The PDK used here is IHP SG13G2 with a modified .lib file: the timing, capacitance and power values were changed, while the .lef, .gds and wire RC files are unchanged. All results below are for the modified .lib, and differ from what the original PDK gives.

## src/rtl/pc_sequencer.sv

```systemverilog
`default_nettype none
// ============================================================================
// Module      : pc_sequencer
// Description : MIPS program-counter sequencer. Owns the PC, feeds it to an
//               external Incrementer32 and takes the +4 result back as the
//               sequential next PC. Chooses among sequential, branch and jump
//               next-PC sources and offers the PC to fetch with a valid/ready
//               handshake. A misaligned redirect halts the sequencer, or the
//               target is force-aligned, depending on ALIGN_CHECK.
// Ports       : Clk, Reset            - clock, synchronous active-high reset
//               IncDataIn/IncDataOut  - loop through the external +4 adder
//               Stall                 - blocks sequential advance only
//               BranchTaken/Target    - absolute branch redirect
//               Jump/JumpIndex        - J-type redirect (instr_index)
//               FetchReady            - fetch accepts PcOut this cycle
//               PcOut/PcValid         - fetch request
//               Flush                 - one-cycle pulse after any redirect
//               AddrErr               - sticky misaligned-redirect flag
//               FetchCount            - count of accepted fetches (wraps)
// Revision    : 1.0 - initial release
// ============================================================================
module pc_sequencer #(
    parameter logic [31:0] RESET_VECTOR = 32'h0000_0000,
    parameter bit          ALIGN_CHECK  = 1'b1
) (
    input  logic        Clk,
    input  logic        Reset,
    output logic [31:0] IncDataIn,
    input  logic [31:0] IncDataOut,
    input  logic        Stall,
    input  logic        BranchTaken,
    input  logic [31:0] BranchTarget,
    input  logic        Jump,
    input  logic [25:0] JumpIndex,
    input  logic        FetchReady,
    output logic [31:0] PcOut,
    output logic        PcValid,
    output logic        Flush,
    output logic        AddrErr,
    output logic [31:0] FetchCount
);

    typedef enum logic [1:0] {
        ST_IDLE = 2'd0,
        ST_RUN  = 2'd1,
        ST_HALT = 2'd2
    } state_t;

    state_t      r_state;
    logic [31:0] r_pc;
    logic        r_flush;
    logic        r_err;
    logic [31:0] r_cnt;

    state_t      w_state_nxt;
    logic [31:0] w_pc_nxt;
    logic        w_flush_nxt;
    logic        w_err_nxt;
    logic [31:0] w_cnt_nxt;

    logic [31:0] w_jump_tgt;
    logic [31:0] w_redir_tgt;
    logic        w_redirect;
    logic        w_misaligned;

    // Jump region comes from PC+4, so the incrementer output supplies the top nibble.
    assign w_jump_tgt   = {IncDataOut[31:28], JumpIndex, 2'b00};
    // Jump outranks branch; a simultaneous branch is simply dropped.
    assign w_redirect   = Jump | BranchTaken;
    assign w_redir_tgt  = Jump ? w_jump_tgt : BranchTarget;
    assign w_misaligned = ALIGN_CHECK && (w_redir_tgt[1:0] != 2'b00);

    always_comb begin
        w_state_nxt = r_state;
        w_pc_nxt    = r_pc;
        w_flush_nxt = 1'b0;
        w_err_nxt   = r_err;
        w_cnt_nxt   = r_cnt;
        case (r_state)
            ST_IDLE: begin
                w_state_nxt = ST_RUN;
            end
            ST_RUN: begin
                // An accepted fetch counts even when the PC is redirected on the same edge.
                if (FetchReady) begin
                    w_cnt_nxt = r_cnt + 32'd1;
                end
                if (w_redirect) begin
                    w_flush_nxt = 1'b1;
                    if (w_misaligned) begin
                        w_err_nxt   = 1'b1;
                        w_state_nxt = ST_HALT;
                    end else begin
                        w_pc_nxt = w_redir_tgt & ~32'h3;
                    end
                end else if (FetchReady && !Stall) begin
                    // 0xFFFF_FFFC + 4 wraps to zero naturally in the adder.
                    w_pc_nxt = IncDataOut;
                end
            end
            ST_HALT: begin
                w_err_nxt = 1'b1;
            end
            default: begin
                w_state_nxt = ST_IDLE;
            end
        endcase
    end

    always_ff @(posedge Clk) begin
        if (Reset) begin
            r_state <= ST_IDLE;
            r_pc    <= RESET_VECTOR;
            r_flush <= 1'b0;
            r_err   <= 1'b0;
            r_cnt   <= 32'd0;
        end else begin
            r_state <= w_state_nxt;
            r_pc    <= w_pc_nxt;
            r_flush <= w_flush_nxt;
            r_err   <= w_err_nxt;
            r_cnt   <= w_cnt_nxt;
        end
    end

    assign IncDataIn  = r_pc;
    assign PcOut      = r_pc;
    assign PcValid    = (r_state == ST_RUN);
    assign Flush      = r_flush;
    assign AddrErr    = r_err;
    assign FetchCount = r_cnt;

endmodule
`default_nettype wire

```

## config.mk

```make
export PLATFORM = ihp-sg13g2
export DESIGN_NAME = pc_sequencer
export DESIGN_NICKNAME = d
export VERILOG_FILES = /design/src/rtl/pc_sequencer.sv
export SDC_FILE = /design/constraint.sdc
export NUM_CORES = 1
export LEC_CHECK = 0
export BUFFER_PORTS_ARGS = -buffer_cell sg13g2_buf_2
export CAP_MARGIN = 5
export CORE_UTILIZATION = 50
export DETAILED_ROUTE_END_ITERATION = 10
export LIB_FILES = /design/modified/sg13g2_stdcell_typ_1p20V_25C.lib
export PLACE_DENSITY = 0.81
export SLEW_MARGIN = 20
export SYNTH_ARGS = -nofsm -noshare
export SYNTH_HDL_FRONTEND = slang
export SYNTH_SLANG_ARGS = --single-unit
```

## constraint.sdc

```tcl
create_clock -name Clk -period 1.07 [get_ports Clk]
set_input_delay 0.214 -clock Clk [delete_from_list [all_inputs] [get_ports Clk]]
set_output_delay 0.214 -clock Clk [all_outputs]
set_load 0.05 [all_outputs]
```

## ihp-sg13g2_excerpts/config.mk

```make
# Some lines of ihp-sg13g2/config.mk
# The design's config.mk overrides what is set with ?=.
export DONT_USE_CELLS += \
sg13g2_lgcp_1 \
sg13g2_sighold \
sg13g2_slgcp_1 \
sg13g2_dfrbp_2
export MIN_ROUTING_LAYER    ?= Metal2
export MAX_ROUTING_LAYER    ?= Metal5
```

## ihp-sg13g2_excerpts/tech.lef

```lef
# Some lines of ihp-sg13g2/lef/sg13g2_tech.lef
LAYER Metal2
  TYPE ROUTING ;
  DIRECTION VERTICAL ;
  PITCH 0.48 ;
  WIDTH 0.20 ;
END Metal2
LAYER Metal3
  TYPE ROUTING ;
  DIRECTION HORIZONTAL ;
  PITCH 0.42 ;
  WIDTH 0.20 ;
END Metal3
LAYER Metal4
  TYPE ROUTING ;
  DIRECTION VERTICAL ;
  PITCH 0.48 ;
  WIDTH 0.20 ;
END Metal4
LAYER Metal5
  TYPE ROUTING ;
  DIRECTION HORIZONTAL ;
  PITCH 0.42 ;
  WIDTH 0.20 ;
END Metal5
# Some lines of ihp-sg13g2/lef/sg13g2_stdcell.lef
SITE CoreSite
  CLASS CORE ;
  SIZE 0.48 BY 3.78 ;
END CoreSite
```

## ihp-sg13g2_excerpts/setRC.tcl

```tcl
# Some lines of ihp-sg13g2/setRC.tcl
# Resistance in kohm and capacitance in pF, per um of wire. Final timing uses extracted values instead.
set_layer_rc -layer Metal2 -resistance 2.53519E-03 -capacitance 1.69121E-04
set_layer_rc -layer Metal3 -resistance 1.54329E-03 -capacitance 1.82832E-04
set_layer_rc -layer Metal4 -resistance 6.31424E-04 -capacitance 1.66454E-04
set_layer_rc -layer Metal5 -resistance 6.84051E-04 -capacitance 8.57431E-05
set_wire_rc -signal -resistance 2.07259E-03 -capacitance 1.73072E-04
set_wire_rc -clock -resistance 2.48603E-03 -capacitance 1.44812E-04
```

## ihp-sg13g2_excerpts/modified/cells.lib

```liberty
/* modified .lib (not the original values) */
/* An excerpt, not the whole library; the values are the modified ones that the flow read. It holds,
   for a selection of cell families, the type with the most total area after synthesis of the first
   run. Some cells of the worst setup path after synthesis of the first run are included. Delay
   tables are given for some arcs of that path, cut to the rows and columns near its slews and
   loads. Of an arc's conditions, only those that set its delay on the path are kept. The other
   tables are samples, cut to their first index points. Other cells, attributes and tables are
   omitted. */
/* /design/modified/sg13g2_stdcell_typ_1p20V_25C.lib (modified) */
library (sg13g2_stdcell_typ_1p20V_25C) {
  delay_model : table_lookup;
  capacitive_load_unit (1,pf);
  leakage_power_unit : "1pW";
  time_unit : "1ns";
  voltage_unit : "1V";
  nom_voltage : 1.2;
  power_lut_template (POWER_7x7ds1) {
    variable_1 : input_transition_time;
    variable_2 : total_output_net_capacitance;
  }
  lu_table_template (TIMING_DELAY_7x7ds1) {
    variable_1 : input_net_transition;
    variable_2 : total_output_net_capacitance;
  }
  power_lut_template (passive_POWER_7x1ds1) {
    variable_1 : input_transition_time;
  }
  cell (sg13g2_a21oi_1) {
    area : 9.072;
    cell_leakage_power : 202.624;
    pin (Y) {
      direction : "output";
      function : "!((A1*A2)+B1)";
      timing () {
        related_pin : "A1";
        timing_sense : negative_unate;
        timing_type : combinational;
        cell_rise (TIMING_DELAY_7x7ds1) {
          index_1 ("0.0186, 0.0966, 0.174");
          index_2 ("0.001, 0.0234, 0.039");
          values ( \
            "0.0417501, 0.159046, 0.239175", \
            "0.0646565, 0.187934, 0.268441", \
            "0.0771956, 0.212222, 0.293753" \
          );
        }
      }
      internal_power () {
        related_pin : "B1";
        rise_power (POWER_7x7ds1) {
          index_1 ("0.0186, 0.0966");
          index_2 ("0.001, 0.0234, 0.039");
          values ( \
            "0.00169768, 0.0020364, 0.00200516", \
            "0.00165268, 0.00184801, 0.00188437" \
          );
        }
      }
    }
    pin (A1) {
      direction : "input";
      capacitance : 0.00232072;
    }
    pin (A2) {
      direction : "input";
      capacitance : 0.00234811;
    }
    pin (B1) {
      direction : "input";
      capacitance : 0.00221628;
    }
  }
  cell (sg13g2_and3_1) {
    area : 12.7008;
    cell_leakage_power : 329.99;
    pin (X) {
      direction : "output";
      function : "(A*B*C)";
      timing () {
        related_pin : "A";
        timing_sense : positive_unate;
        timing_type : combinational;
        cell_rise (TIMING_DELAY_7x7ds1) {
          index_1 ("0.0186, 0.0966, 0.174");
          index_2 ("0.001, 0.0234, 0.039");
          values ( \
            "0.0854054, 0.157233, 0.198997", \
            "0.115615, 0.187927, 0.229966", \
            "0.137607, 0.211377, 0.253436" \
          );
        }
      }
    }
    pin (A) {
      direction : "input";
      capacitance : 0.00278929;
    }
    pin (B) {
      direction : "input";
      capacitance : 0.00276585;
    }
    pin (C) {
      direction : "input";
      capacitance : 0.00277473;
    }
  }
  cell (sg13g2_buf_1) {
    area : 7.2576;
    cell_leakage_power : 153.341;
    pin (X) {
      direction : "output";
      function : "A";
    }
    pin (A) {
      direction : "input";
      capacitance : 0.00199178;
    }
  }
  cell (sg13g2_buf_8) {
    area : 23.5872;
    pin (X) {
      direction : "output";
      function : "A";
      timing () {
        related_pin : "A";
        timing_sense : positive_unate;
        timing_type : combinational;
        cell_rise (TIMING_DELAY_7x7ds1) {
          index_1 ("0.174, 0.3294");
          index_2 ("0.001, 0.1872");
          values ( \
            "0.0875242, 0.143749", \
            "0.113845, 0.173372" \
          );
        }
      }
    }
    pin (A) {
      direction : "input";
      capacitance : 0.00753789;
    }
  }
  cell (sg13g2_dfrbpq_1) {
    area : 48.9888;
    cell_leakage_power : 924.034;
    pin (Q) {
      direction : "output";
      function : "IQ";
      timing () {
        related_pin : "CLK";
        timing_sense : non_unate;
        timing_type : rising_edge;
        cell_rise (TIMING_DELAY_7x7ds1) {
          index_1 ("0.0186, 0.0966");
          index_2 ("0.039, 0.0648");
          values ( \
            "0.238385, 0.303068", \
            "0.272821, 0.337181" \
          );
        }
      }
    }
    pin (CLK) {
      direction : "input";
      capacitance : 0.00274198;
      internal_power () {
        rise_power (passive_POWER_7x1ds1) {
          index_1 ("0.0186, 0.0966, 0.174");
          values ( \
            "0.00839557, 0.00810198, 0.00812204" \
          );
        }
      }
    }
    pin (D) {
      direction : "input";
      capacitance : 0.00140542;
    }
    pin (RESET_B) {
      direction : "input";
      capacitance : 0.00503579;
    }
    ff (IQ,IQN) {
      clear : "RESET_B'";
      clocked_on : "CLK";
      next_state : "D";
    }
  }
  cell (sg13g2_inv_1) {
    area : 5.4432;
    cell_leakage_power : 139.867;
    pin (Y) {
      direction : "output";
      function : "!(A)";
      timing () {
        related_pin : "A";
        timing_sense : negative_unate;
        timing_type : combinational;
        cell_rise (TIMING_DELAY_7x7ds1) {
          index_1 ("0.0186, 0.0966");
          index_2 ("0.001, 0.0234, 0.039");
          values ( \
            "0.0176856, 0.0730113, 0.110198", \
            "0.0342567, 0.109546, 0.148214" \
          );
        }
      }
    }
    pin (A) {
      direction : "input";
      capacitance : 0.00249468;
    }
  }
  cell (sg13g2_mux2_1) {
    area : 18.144;
    cell_leakage_power : 384.289;
    pin (X) {
      direction : "output";
      function : "(!S*A0)+(S*A1)";
      timing () {
        related_pin : "A0";
        timing_sense : positive_unate;
        timing_type : combinational;
        cell_rise (TIMING_DELAY_7x7ds1) {
          index_1 ("0.0186, 0.0966");
          index_2 ("0.001, 0.0234");
          values ( \
            "0.0590995, 0.111927", \
            "0.0856657, 0.138743" \
          );
        }
      }
    }
    pin (A0) {
      direction : "input";
      capacitance : 0.00219663;
    }
    pin (A1) {
      direction : "input";
      capacitance : 0.00227884;
    }
    pin (S) {
      direction : "input";
      capacitance : 0.00398974;
    }
  }
  cell (sg13g2_nand2_1) {
    area : 7.2576;
    cell_leakage_power : 96.6823;
    pin (Y) {
      direction : "output";
      function : "!(A*B)";
      internal_power () {
        related_pin : "B";
        rise_power (POWER_7x7ds1) {
          index_1 ("0.0186, 0.0966, 0.174");
          index_2 ("0.001, 0.0234, 0.039");
          values ( \
            "0.00262787, 0.00282663, 0.00279338", \
            "0.00242235, 0.00264324, 0.00265024", \
            "0.00257908, 0.00256016, 0.00261015" \
          );
        }
      }
    }
    pin (A) {
      direction : "input";
      capacitance : 0.00300137;
    }
    pin (B) {
      direction : "input";
      capacitance : 0.00309724;
    }
  }
  cell (sg13g2_nand4_1) {
    area : 10.8864;
    pin (Y) {
      direction : "output";
      function : "!(A*B*C*D)";
      timing () {
        related_pin : "A";
        timing_sense : negative_unate;
        timing_type : combinational;
        cell_fall (TIMING_DELAY_7x7ds1) {
          index_1 ("0.0186, 0.0966, 0.174");
          index_2 ("0.001, 0.0234, 0.039");
          values ( \
            "0.0422852, 0.174795, 0.265449", \
            "0.06163, 0.199431, 0.290424", \
            "0.0752602, 0.224031, 0.315597" \
          );
        }
      }
    }
    pin (A) {
      direction : "input";
      capacitance : 0.00298587;
    }
    pin (B) {
      direction : "input";
      capacitance : 0.00313075;
    }
    pin (C) {
      direction : "input";
      capacitance : 0.00315023;
    }
    pin (D) {
      direction : "input";
      capacitance : 0.00311931;
    }
  }
  cell (sg13g2_nor2b_1) {
    area : 9.072;
    cell_leakage_power : 149.797;
    pin (Y) {
      direction : "output";
      function : "!(A+!B_N)";
    }
    pin (A) {
      direction : "input";
      capacitance : 0.00228031;
    }
    pin (B_N) {
      direction : "input";
      capacitance : 0.00176743;
    }
  }
  cell (sg13g2_nor4_2) {
    area : 21.7728;
    pin (Y) {
      direction : "output";
      function : "!(A+B+C+D)";
      timing () {
        related_pin : "C";
        timing_sense : negative_unate;
        timing_type : combinational;
        cell_rise (TIMING_DELAY_7x7ds1) {
          index_1 ("0.0186, 0.0966");
          index_2 ("0.001, 0.0468");
          values ( \
            "0.0997237, 0.399492", \
            "0.12553, 0.427966" \
          );
        }
      }
    }
    pin (A) {
      direction : "input";
      capacitance : 0.00449193;
    }
    pin (B) {
      direction : "input";
      capacitance : 0.00445938;
    }
    pin (C) {
      direction : "input";
      capacitance : 0.00442421;
    }
    pin (D) {
      direction : "input";
      capacitance : 0.0043165;
    }
  }
  cell (sg13g2_o21ai_1) {
    area : 9.072;
    cell_leakage_power : 160.833;
    pin (Y) {
      direction : "output";
      function : "!((A1+A2)*B1)";
      timing () {
        related_pin : "A1";
        timing_sense : negative_unate;
        timing_type : combinational;
        cell_rise (TIMING_DELAY_7x7ds1) {
          index_1 ("0.0186, 0.0966");
          index_2 ("0.001, 0.0234, 0.039");
          values ( \
            "0.0721888, 0.241517, 0.357463", \
            "0.102976, 0.276515, 0.392766" \
          );
        }
      }
    }
    pin (A1) {
      direction : "input";
      capacitance : 0.00286582;
    }
    pin (A2) {
      direction : "input";
      capacitance : 0.00283951;
    }
    pin (B1) {
      direction : "input";
      capacitance : 0.00272819;
    }
  }
  cell (sg13g2_or2_1) {
    area : 9.072;
    pin (X) {
      direction : "output";
      function : "(A+B)";
      timing () {
        related_pin : "B";
        timing_sense : positive_unate;
        timing_type : combinational;
        cell_fall (TIMING_DELAY_7x7ds1) {
          index_1 ("0.0966, 0.174");
          index_2 ("0.001, 0.0234");
          values ( \
            "0.0908423, 0.141388", \
            "0.108297, 0.160009" \
          );
        }
      }
    }
    pin (A) {
      direction : "input";
      capacitance : 0.00227125;
    }
    pin (B) {
      direction : "input";
      capacitance : 0.00211335;
    }
  }
  cell (sg13g2_or3_1) {
    area : 12.7008;
    cell_leakage_power : 180.446;
    pin (X) {
      direction : "output";
      function : "(A+B+C)";
    }
    pin (A) {
      direction : "input";
      capacitance : 0.00238669;
    }
    pin (B) {
      direction : "input";
      capacitance : 0.00232542;
    }
    pin (C) {
      direction : "input";
      capacitance : 0.00221083;
    }
  }
  cell (sg13g2_tiehi) {
    area : 7.2576;
    cell_leakage_power : 69.0987;
    pin (L_HI) {
      direction : "output";
      function : "1";
    }
  }
  cell (sg13g2_xnor2_1) {
    area : 14.5152;
    cell_leakage_power : 375.9;
    pin (Y) {
      direction : "output";
      function : "!(A^B)";
    }
    pin (A) {
      direction : "input";
      capacitance : 0.00567801;
    }
    pin (B) {
      direction : "input";
      capacitance : 0.00513919;
    }
  }
  cell (sg13g2_xor2_1) {
    area : 14.5152;
    pin (X) {
      direction : "output";
      function : "(A^B)";
      timing () {
        related_pin : "B";
        timing_sense : positive_unate;
        timing_type : combinational;
        when : "!A";
        cell_rise (TIMING_DELAY_7x7ds1) {
          index_1 ("0.0966, 0.174");
          index_2 ("0.001, 0.0234");
          values ( \
            "0.105114, 0.234468", \
            "0.126193, 0.255622" \
          );
        }
      }
    }
    pin (A) {
      direction : "input";
      capacitance : 0.00580272;
    }
    pin (B) {
      direction : "input";
      capacitance : 0.00518697;
    }
  }
}
```

(results with the modified .lib)
[Use of the excerpt's cells after synthesis of the first run]
Cells by type
  dfrbpq_1: number 68, area 3331.2 sq um
  nand2_1: number 88, area 638.7 sq um
  a21oi_1: number 64, area 580.6 sq um
  buf_1: number 57, area 413.7 sq um
  o21ai_1: number 34, area 308.4 sq um
  nor2b_1: number 30, area 272.2 sq um
  nor4_2: number 11, area 239.5 sq um
  xnor2_1: number 13, area 188.7 sq um
  xor2_1: number 12, area 174.2 sq um
  nand4_1: number 15, area 163.3 sq um
  and3_1: number 6, area 76.2 sq um
  mux2_1: number 4, area 72.6 sq um
  or3_1: number 4, area 50.8 sq um
  buf_8: number 2, area 47.2 sq um
  inv_1: number 6, area 32.7 sq um
  or2_1: number 2, area 18.1 sq um
  tiehi: number 1, area 7.3 sq um
  types not in the excerpt (11): number 86, area 753.0 sq um
  total: number 503, area 7368.3 sq um

[Cell delays on the worst setup path before layout of the first run]
No wires, ideal clock.
Launch
  kind: register to register
  clock arrival at the launching flip-flop: 0.0000 ns
Arc by arc
  dfrbpq_1: arc CLK to Q, transitions rise to rise, input transition 0.0000 ns, load 0.0577 pF, cell delay 0.2770 ns, output arrival 0.2770 ns
  buf_8: arc A to X, transitions rise to rise, input transition 0.2164 ns, load 0.0178 pF, cell delay 0.0999 ns, output arrival 0.3769 ns
  nand4_1: arc A to Y, transitions rise to fall, input transition 0.0236 ns, load 0.0106 pF, cell delay 0.1007 ns, output arrival 0.4776 ns
  or2_1: arc B to X, transitions fall to fall, input transition 0.1291 ns, load 0.0023 pF, cell delay 0.1011 ns, output arrival 0.5786 ns
  buf_2: arc A to X, transitions fall to fall, input transition 0.0220 ns, load 0.0343 pF, cell delay 0.0795 ns, output arrival 0.6581 ns
  nor4_2: arc C to Y, transitions fall to rise, input transition 0.0473 ns, load 0.0053 pF, cell delay 0.1373 ns, output arrival 0.7954 ns
  xor2_1: arc B to X, transitions rise to rise, input transition 0.1204 ns, load 0.0018 pF, cell delay 0.1162 ns, output arrival 0.9116 ns
  nor2b_1: arc B_N to Y, transitions rise to rise, input transition 0.0618 ns, load 0.0014 pF, cell delay 0.1012 ns, output arrival 1.0127 ns
End of the path
  arrival time: 1.0127 ns
  data required time: 0.9594 ns
  setup slack: -0.0533 ns

(results with the modified .lib)
==> results.sh, run 1 <==
export IMPL_start_util_pct=52.0
export IMPL_startpoint_type="flip-flop"
export IMPL_worst_pin_slew_ns=0.212
export IMPL_drc=0
export IMPL_setup_viol=0
export IMPL_grt_pass1_vias=4235
export IMPL_viasPerCell=5.20
export IMPL_reg2reg_from="r_state[0]$_SDFFE_PP0P_"
export IMPL_power_frac_clock_pct=32.5
export IMPL_wl_per_cell_um=23.5
export IMPL_fp_dieW_um=156
export IMPL_p_leak_uw=0.423
export IMPL_worst_slack_ns=0.0144
export IMPL_p_int_uw=4080
export IMPL_cts_tree="done"
export IMPL_num_tap_cells=0
export IMPL_antenna_cells=0
export IMPL_core_sq_um=14200
export IMPL_n_fill_cell=687
export IMPL_rrSetupSlack_ns=0.01
export IMPL_place_ws_ns=0.0418
export IMPL_cts_sinks=68
export IMPL_drive_above_1_share_pct=33.1
export IMPL_hold_start="Reset"
export IMPL_synthTopCellsByArea="dfrbpq_1, nand2_1, a21oi_1"
export IMPL_multi_input_area_sq_um=3360
export IMPL_cp_startpoint="r_state[0]$_SDFFE_PP0P_"
export IMPL_p_comb_share_pct=15.9
export IMPL_cts_root_buffer="buf_4"
export IMPL_htree_levels=4
export IMPL_ctsHoldBuffers=0
export IMPL_yosys_warnings=1
export IMPL_cellPowerDensity_nw_per_um2=529
export IMPL_cts_buffer_depth=2
export IMPL_min_path_type="input port to flip-flop"
export IMPL_switching_power_uw=1250
export IMPL_path_clk_slew_ns=0.02
export IMPL_clk_latency_ns=0.22
export IMPL_io_pins=195
export IMPL_min_period_over_period_pct=98.7
export IMPL_hold_viol=0
export IMPL_globalplace_congestion=0.624
export IMPL_fin_crit_ns=1.06
export IMPL_num_rows=31
export IMPL_synth_area_leader_cell="dfrbpq_1"
export IMPL_criticalPathCategory="flip-flop to flip-flop"
export IMPL_vdd_ir_drop_max_uv=9380
export IMPL_outcome="finished with violations"
export IMPL_syn_inst=503
export IMPL_dp_hpwl_um=15200
export IMPL_crit_path_end_kind="flip-flop"
export IMPL_areaGrowthSynthToFinish_pct=36.9
export IMPL_drv_slew=0
export IMPL_ys_types=28
export IMPL_drt_first_pass_iters=4
export IMPL_skew_ns=0.00181
export IMPL_drv_fanout=1
export IMPL_die_y_um=156
export IMPL_avgSynthCellArea_sq_um=14.6
export IMPL_seq_area_sq_um=3360
export IMPL_ys_seq_elements=68
export IMPL_final_antenna_net_count=0
export IMPL_violations="max-fanout violations"
export IMPL_syn_area_sq_um=7370
export IMPL_antenna_found_initial=0
export IMPL_ys_seq_area_share_pct=45.2
export IMPL_die_area_sq_um=24500
export IMPL_final_util_pct=71.2
export IMPL_pwr_share_seq_pct=51.6
export IMPL_grt_pass1_wl_um=27900
export IMPL_cp_arrival_ns=1.17
export IMPL_routed_via_count=4082
export IMPL_grt_max_degree=17
export IMPL_fmax_mhz=947
export IMPL_drt_iter0_drc=204
export IMPL_synthFlopType="dfrbpq_1"
export IMPL_whs_path_depth=2
export IMPL_cp_required_ns=1.18
export IMPL_maxSlewHeadroom_pct=91.6
export IMPL_setup_tns_ns=0
export IMPL_grtUsageTotal_pct=10.0
export IMPL_synth_top_area_share_pct=45.2
export IMPL_overflow=0
export IMPL_hold_path_end="FetchCount[8]$_SDFFE_PP0P_"
export IMPL_wirelength_um=18500
export IMPL_crit_fanout=8
export IMPL_maxCapViolations=0
export IMPL_io_buffers=194
export IMPL_cts_made_buffers=17
export IMPL_reg2regPathDepth=6
export IMPL_swShare_pct=23.5
export IMPL_reg2reg_to="FetchCount[6]$_SDFFE_PP0P_"
export IMPL_layout_nets=871
logic make-up (layout without fill, tap and decap cells):
| kind of cell | Yosys count | in the layout | share of synthesized area, % |
|---|---|---|---|
| other | 1 | 68 | 0.0985 |
| and+or+nand+nor | 224 | 224 | 27.7 |
| xor gates and xnor gates | 25 | 25 | 4.92 |
| AOI/OAI and AO/OA | 98 | 98 | 12.1 |
| muxes | 4 | 4 | 0.985 |
| buffers and inverters | 83 | 298 | 9.06 |
| DFF | 68 | 68 | 45.2 |
stage by stage:
step | cells | power, uW | hold WS, ns | area (sq um)
global placement | 750 | 3600 | 0.234 | 9570
global route | 785 | 5540 | 0.129 | 10100
CTS | 779 | 5370 | 0.119 | 10000
floorplan | 570 | 3320 | 0.222 | 7870
finish | 785 | 5330 | 0.133 | 10100
detailed placement | 750 | 3610 | 0.242 | 9570
cell type report:
type | count | share of cell area (%)
repair buffers | 263 | 23.6
flip-flops and latches | 68 | 33.3
multi-input cells | 351 | 33.4
clock inverters | 12 | 0.648
inverters | 6 | 0.324
clock buffers | 17 | 3.89
tie cells | 68 | 4.89
worst max path at each step:
stage | endpoint | slack (ns) | cells after the start
2_1_floorplan | FetchCount[23]$_SDFFE_PP0P_ | -0.01 | 6
3_3_place_gp | IncDataIn[20]$_SDFFE_PP0P_ | 0.06 | 8
3_5_place_dp | IncDataIn[25]$_SDFFE_PP0P_ | 0.04 | 8
4_1_cts | FetchCount[26]$_SDFFE_PP0P_ | 0.04 | 7
5_1_grt | FetchCount[6]$_SDFFE_PP0P_ | -0.04 | 6
6_report | FetchCount[6]$_SDFFE_PP0P_ | 0.01 | 6
synthesized netlist by cell type, types with 2 or more instances:
library cell / number
nor4_2: 11
and4_1: 2
xnor2_1: 13
inv_1: 6
buf_1: 57
or2_1: 2
buf_4: 2
nor2b_1: 30
and3_1: 6
nand4_1: 15
buf_2: 16
nand2_1: 88
a21oi_1: 64
or3_1: 4
mux2_1: 4
xor2_1: 12
nand3_1: 14
nor3_1: 6
o21ai_1: 34
dfrbpq_1: 68
buf_8: 2
nand3b_1: 3
and2_1: 4
nor2_1: 36
per-layer routing:
metal   vias up  GRT usage, %  wire length (um)
Metal2     1822          25.1              9990
Metal3       79          16.0              8010
Metal4        0        0.0560               471
Metal5        -             0                 0
Metal1     2181             -                 -
layout by cell type, fill, tap and decap left out, types with 2 or more instances in the layout:
cell,n
buf_8,20
buf_2,203
nor3_1,6
buf_1,51
xor2_1,12
nand3_1,14
nand2_1,88
mux2_1,4
or3_1,4
nand3b_1,3
and3_2,2
and2_1,4
o21ai_1,34
tiehi,68
or2_1,2
buf_4,6
xnor2_1,13
nor2_1,36
dfrbpq_2,16
and3_1,4
a21oi_1,64
dfrbpq_1,52
nand4_1,15
nor4_2,11
nor2b_1,30
inv_1,18
state kept, by name, summed over array words and instances, names as in the netlist:
signal	count
r_state	2
FetchCount	32
IncDataIn	32
Flush	1
AddrErr	1
critical path, stage by stage (launching register included):
cell and delay [ns]:
dfrbpq_1 0.16, nor2b_2 0.14, and4_2 0.22, buf_4 0.10, nand4_1 0.12, xor2_1 0.13
nor2_1 0.06
power groups by stage:
stage	Combinational, uW	Sequential [uW]	Clock [uW]
2_1_floorplan	429	2890	0
3_3_place_gp	831	2770	0
3_5_place_dp	843	2770	0
4_1_cts	845	2750	1770
5_1_grt	916	2760	1860
6_report	850	2750	1730
repair_timing:
item / in CTS / in global routing
setup buffers: 0 / 6
setup endpoints to repair: 0 / 18
gates resized for setup: 0 / 11
hold endpoints to repair: 0 / 0
Power figures use the tool's default switching activity.
==> run 2, diff against run 1 <==
--- a/config.mk
+++ b/config.mk
@@ -7,10 +7,11 @@
 export LEC_CHECK = 0
 export BUFFER_PORTS_ARGS = -buffer_cell sg13g2_buf_2
 export CAP_MARGIN = 5
-export CORE_UTILIZATION = 50
+export CORE_MARGIN = 22
+export CORE_UTILIZATION = 45
 export DETAILED_ROUTE_END_ITERATION = 10
 export LIB_FILES = /design/modified/sg13g2_stdcell_typ_1p20V_25C.lib
-export PLACE_DENSITY = 0.81
+export PLACE_DENSITY = 0.76
 export SLEW_MARGIN = 20
 export SYNTH_ARGS = -nofsm -noshare
 export SYNTH_HDL_FRONTEND = slang
==> constraint.sdc (replaced) <==
create_clock -name Clk -period 0.9 [get_ports Clk]
set_input_delay 0.18 -clock Clk [delete_from_list [all_inputs] [get_ports Clk]]
set_output_delay 0.18 -clock Clk [all_outputs]
set_load 0.05 [all_outputs]
(results with the modified .lib)
==> run 2 against run 1 <==
Effect of this change: the run ends with max-fanout violations, negative setup slack unresolved; global-route usage shrank 0.98 points; first-iteration DRC count fell by 6.4%; count of clock-buffer cells in the layout increased by 12; worst hold slack got worse by 0.042 ns; critical path depth unchanged; clock power increased by 41%; critical path type unchanged; critical endpoint is now FetchCount[23]$_SDFFE_PP0P_.
==> results.sh, run 2 (same netlist as run 1, synthesis figures left out) <==
export IMPL_outcome="finished with violations"
export IMPL_violations="max-fanout violations, negative setup slack"
export IMPL_crit_path_end_kind="flip-flop"
export IMPL_n_fill_cell=784
export IMPL_worst_pin_slew_ns=0.156
export IMPL_core_sq_um=15900
export IMPL_antenna_found_initial=0
export IMPL_overflow=0
export IMPL_die_area_sq_um=29600
export IMPL_path_delay_family="simple AND/OR/NAND/NOR gates"
export IMPL_hold_viol=0
export IMPL_setup_tns_ns=-2.63
export IMPL_routed_via_count=4338
export IMPL_fp_dieW_um=172
export IMPL_path_clk_slew_ns=0.02
export IMPL_rsz0062_at_grt="yes"
export IMPL_vdd_ir_drop_max_uv=7110
export IMPL_grtUsageTotal_pct=9.05
export IMPL_viasPerCell=5.15
export IMPL_final_cell_mix="buf_2, nand2_1, buf_1"
export IMPL_wirelength_um=20500
export IMPL_worst_slack_ns=-0.170
export IMPL_cp_required_ns=1.01
export IMPL_ctsHoldBuffers=0
export IMPL_areaGrowthSynthToFinish_pct=47.3
export IMPL_die_y_um=172
export IMPL_crit_path_max_incr_delay_ns=0.19
export IMPL_maxCapViolations=0
export IMPL_fin_crit_ns=1.07
export IMPL_grt_pass1_wl_um=29700
export IMPL_drt_iter0_drc=191
export IMPL_critPathBufInv=1
export IMPL_cp_arrival_ns=1.18
export IMPL_io_pins=195
export IMPL_num_tap_cells=0
export IMPL_crit_fanout=4
export IMPL_wl_metal2_um=10400
export IMPL_drc=0
export IMPL_fmax_mhz=935
export IMPL_p_leak_uw=0.513
export IMPL_grt_max_degree=17
export IMPL_cellPowerDensity_nw_per_um2=623
export IMPL_layout_nets=925
export IMPL_start_util_pct=46.3
export IMPL_whs_ns=0.0909
export IMPL_route_metal4_wl_um=718
export IMPL_cts_sinks=68
export IMPL_num_rows=33
export IMPL_drv_slew=0
export IMPL_dp_hpwl_um=16300
export IMPL_criticalPathCategory="flip-flop to flip-flop"
export IMPL_drt_first_pass_iters=4
export IMPL_min_period_over_period_pct=119
export IMPL_cts_tree="done"
export IMPL_total_power_uw=6760
export IMPL_wl_metal3_um=9340
export IMPL_crit_path_cell_trace="buf_2, and4_2, nand4_1, nor4_2, xor2_1, nor2b_1"
export IMPL_min_path_type="input port to flip-flop"
export IMPL_htree_levels=4
export IMPL_globalplace_congestion=0.634
export IMPL_drv_fanout=1
export IMPL_maxSlewHeadroom_pct=93.8
export IMPL_slowest_stage="nor4_2"
export IMPL_antenna_cells=0
export IMPL_final_util_pct=68.1
export IMPL_io_buffers=194
export IMPL_startpoint_type="flip-flop"
export IMPL_grt_pass1_vias=4445
export IMPL_drive_above_1_share_pct=36.3
export IMPL_highest_layer="Metal4"
export IMPL_wl_per_cell_um=24.3
export IMPL_final_antenna_net_count=0
export IMPL_cts_buffer_depth=2
export IMPL_setup_viol=28
export IMPL_clk_latency_ns=0.22
export IMPL_cts_made_buffers=17
export IMPL_cts_root_buffer="buf_4"
export IMPL_layout_commonest_cell="buf_2"
export IMPL_skew_ns=0.00344
[run 2: cell count changes in the layout (fill, tap and decap cells not counted), sizes merged]
cell,change
buf,+66
inv,-9
[run 2: report_power, final]
part | internal (uW) | switching, uW | total, uW
clock | 1580 | 861 | 2440
combinational | 395 | 650 | 1040
sequential | 3220 | 51.6 | 3270
total | 5190 | 1560 | 6760
[run 2: path summary, 6_finish.rpt]
check                              start                           to  slack, ns  cells past startpoint
max          FetchCount[16]$_SDFFE_PP0P_  FetchCount[23]$_SDFFE_PP0P_      -0.17                      6
min reg2reg   IncDataIn[23]$_SDFFE_PP0P_   IncDataIn[23]$_SDFFE_PP0P_       0.26                      2
min                                Reset      r_state[1]$_SDFFE_PP0P_       0.09                      2
max reg2reg  FetchCount[16]$_SDFFE_PP0P_  FetchCount[23]$_SDFFE_PP0P_      -0.17                      6
[run 2: repair_timing]
| action | in CTS | in global routing |
|---|---|---|
| cloned | 0 | 0 |
| gates resized for setup | 15 | 23 |
| endpoints found under the setup margin | 56 | 59 |
| pin swaps | 15 | 22 |
| setup buffers | 14 | 16 |
[run 2: final cells by class]
class                   instances  area, sq um  area share [%]
clock buffers                  29          544            5.02
clock inverters                 3         16.3           0.150
inverters                       6         32.7           0.301
multi-input cells             351         3410            31.4
flip-flops and latches         68         3370            31.1
tie cells                      68          494            4.55
repair buffers                317         2990            27.5
[run 2: through the flow]
| step | area, sq um | worst slack (ns) | cells |
|---|---|---|---|
| floorplan | 7980 | -0.107 | 570 |
| global placement | 9890 | -0.0795 | 783 |
| detailed placement | 9890 | -0.103 | 783 |
| CTS | 10600 | -0.0930 | 829 |
| global route | 10900 | -0.242 | 842 |
| finish | 10900 | -0.170 | 842 |
[run 2: per-layer routing]
| metal | up-vias | track usage, % |
|---|---|---|
| Metal5 | - | 0 |
| Metal4 | 0 | 0.0943 |
| Metal3 | 122 | 15.0 |
| Metal2 | 1915 | 21.9 |
| Metal1 | 2301 | - |
==> run 3, diff against run 2 <==
--- a/config.mk
+++ b/config.mk
@@ -7,6 +7,7 @@
 export LEC_CHECK = 0
 export BUFFER_PORTS_ARGS = -buffer_cell sg13g2_buf_2
 export CAP_MARGIN = 5
+export CORE_ASPECT_RATIO = 1.4
 export CORE_MARGIN = 22
 export CORE_UTILIZATION = 45
 export DETAILED_ROUTE_END_ITERATION = 10
(results with the modified .lib)
==> run 3 against run 2 <==
Effect of this change: the run still ends with max-fanout violations, negative setup slack unresolved; cell count up 3.2%; power up 23%; routed wire length up 4.2%; non-clock buffer count up 27; register-to-register slack better by 0.02 ns; critical path depth up 2; critical path type unchanged.
==> results.sh, run 3 (same netlist as run 1, synthesis figures left out) <==
export IMPL_overflow=0
export IMPL_criticalPathCategory="flip-flop to flip-flop"
export IMPL_globalplace_congestion=0.661
export IMPL_drv_fanout=1
export IMPL_areaGrowthSynthToFinish_pct=62.5
export IMPL_layout_commonest_cell="buf_2"
export IMPL_io_pins=195
export IMPL_cellPowerDensity_nw_per_um2=692
export IMPL_hold_viol=0
export IMPL_io_buffers=194
export IMPL_drc=0
export IMPL_cts_sinks=68
export IMPL_outcome="finished with violations"
export IMPL_antenna_found_initial=0
export IMPL_wl_per_cell_um=24.6
export IMPL_die_y_um=195
export IMPL_start_util_pct=46.3
export IMPL_num_tap_cells=0
export IMPL_grt_max_degree=17
export IMPL_crit_path_end_kind="flip-flop"
export IMPL_drt_first_pass_iters=5
export IMPL_routed_via_count=4432
export IMPL_skew_ns=0.00400
export IMPL_crit_fanout=4
export IMPL_clk_latency_ns=0.19
export IMPL_cts_tree="done"
export IMPL_startpoint_type="flip-flop"
export IMPL_cts_made_buffers=17
export IMPL_drv_slew=0
export IMPL_p_leak_uw=0.473
export IMPL_placed_cell_area_sq_um=9980
export IMPL_cts_root_buffer="buf_8"
export IMPL_maxSlewHeadroom_pct=92.8
export IMPL_n_fill_cell=694
export IMPL_final_antenna_net_count=0
export IMPL_place_ws_ns=-0.165
export IMPL_worst_slack_ns=-0.151
export IMPL_drive_above_1_share_pct=44.0
export IMPL_multi_input_area_sq_um=3710
export IMPL_wirelength_um=21300
export IMPL_htree_levels=4
export IMPL_cts_buffer_depth=2
export IMPL_layout_nets=952
export IMPL_seq_area_sq_um=3370
export IMPL_num_rows=39
export IMPL_antenna_cells=0
export IMPL_min_path_type="input port to flip-flop"
export IMPL_die_area_sq_um=29700
export IMPL_fin_area_sq_um=12000
export IMPL_viasPerCell=5.10
export IMPL_dp_hpwl_um=16700
export IMPL_violations="max-fanout violations, negative setup slack"
export IMPL_maxCapViolations=0
export IMPL_core_sq_um=15900
export IMPL_cp_required_ns=0.97
export IMPL_ctsHoldBuffers=0
export IMPL_grtUsageTotal_pct=9.21
export IMPL_cp_arrival_ns=1.13
export IMPL_drt_iter0_drc=212
export IMPL_fin_crit_ns=1.05
export IMPL_setup_viol=45
export IMPL_worst_pin_slew_ns=0.181
export IMPL_rsz0062_at_grt="yes"
export IMPL_path_clk_slew_ns=0.02
export IMPL_min_period_over_period_pct=117
export IMPL_vdd_ir_drop_max_uv=17900
export IMPL_grt_pass1_vias=4341
export IMPL_total_power_uw=8280
export IMPL_final_cell_mix="buf_2, buf_1, tiehi"
export IMPL_fp_dieW_um=152
export IMPL_fmax_mhz=951
export IMPL_grt_pass1_wl_um=30700
[run 3: final cells by class]
class	instances	area share, %
clock buffer	28	7.41
clock inverter	4	0.182
inverter	6	0.273
multi-input combinational	351	31.0
sequential	68	28.1
tie	68	4.12
timing repair buffer	344	28.9
[run 3: worst paths after layout]
check	startpoint	to	slack [ns]	cells past startpoint
worst max-delay path	FetchCount[14]$_SDFFE_PP0P_	FetchCount[17]$_SDFFE_PP0P_	-0.15	8
worst min-delay path	IncDataOut[0]	IncDataIn[0]$_SDFFE_PP0P_	0.14	3
worst min register to register	AddrErr$_SDFFE_PP0P_	AddrErr$_SDFFE_PP0P_	0.25	2
worst max register to register	FetchCount[14]$_SDFFE_PP0P_	FetchCount[17]$_SDFFE_PP0P_	-0.15	8
[run 3: layer usage]
metal	vias up	wire (um)	track usage [%]
Metal4	0	553	0
Metal1	2361	-	-
Metal2	1967	11700	23.9
Metal5	-	0	0
Metal3	104	9120	14.1
[run 3: worst max-delay path, cell delays in order (launching register included)]
cell and delay (ns):
dfrbpq_2 0.16, nand4_1 0.10, buf_2 0.08, or2_2 0.12, buf_8 0.07, buf_8 0.05, nor4_2 0.15, xnor2_1 0.11
nor2_1 0.09
[run 3: timing repair]
| item | CTS | global route |
|---|---|---|
| pin swaps | 26 | 50 |
| setup buffers | 17 | 21 |
| resized for setup | 23 | 115 |
| setup endpoints to repair | 55 | 58 |
[run 3: report_power, final]
part	switching, uW	internal, uW
clock network	1020	2740
registers	52.2	3220
logic	728	516
total	1800	6480
[run 3: metrics by stage]
step / util (%) / hold slack, ns / TNS, ns / std cells
floorplan: - / 0.222 / -1.50 / 570
global placement: 62.7 / 0.245 / -1.70 / 802
detailed placement: 62.7 / 0.249 / -3.06 / 802
CTS: 69.9 / 0.128 / -1.35 / 850
global route: 75.2 / 0.133 / -5.60 / 869
finish: 75.2 / 0.137 / -2.29 / 869
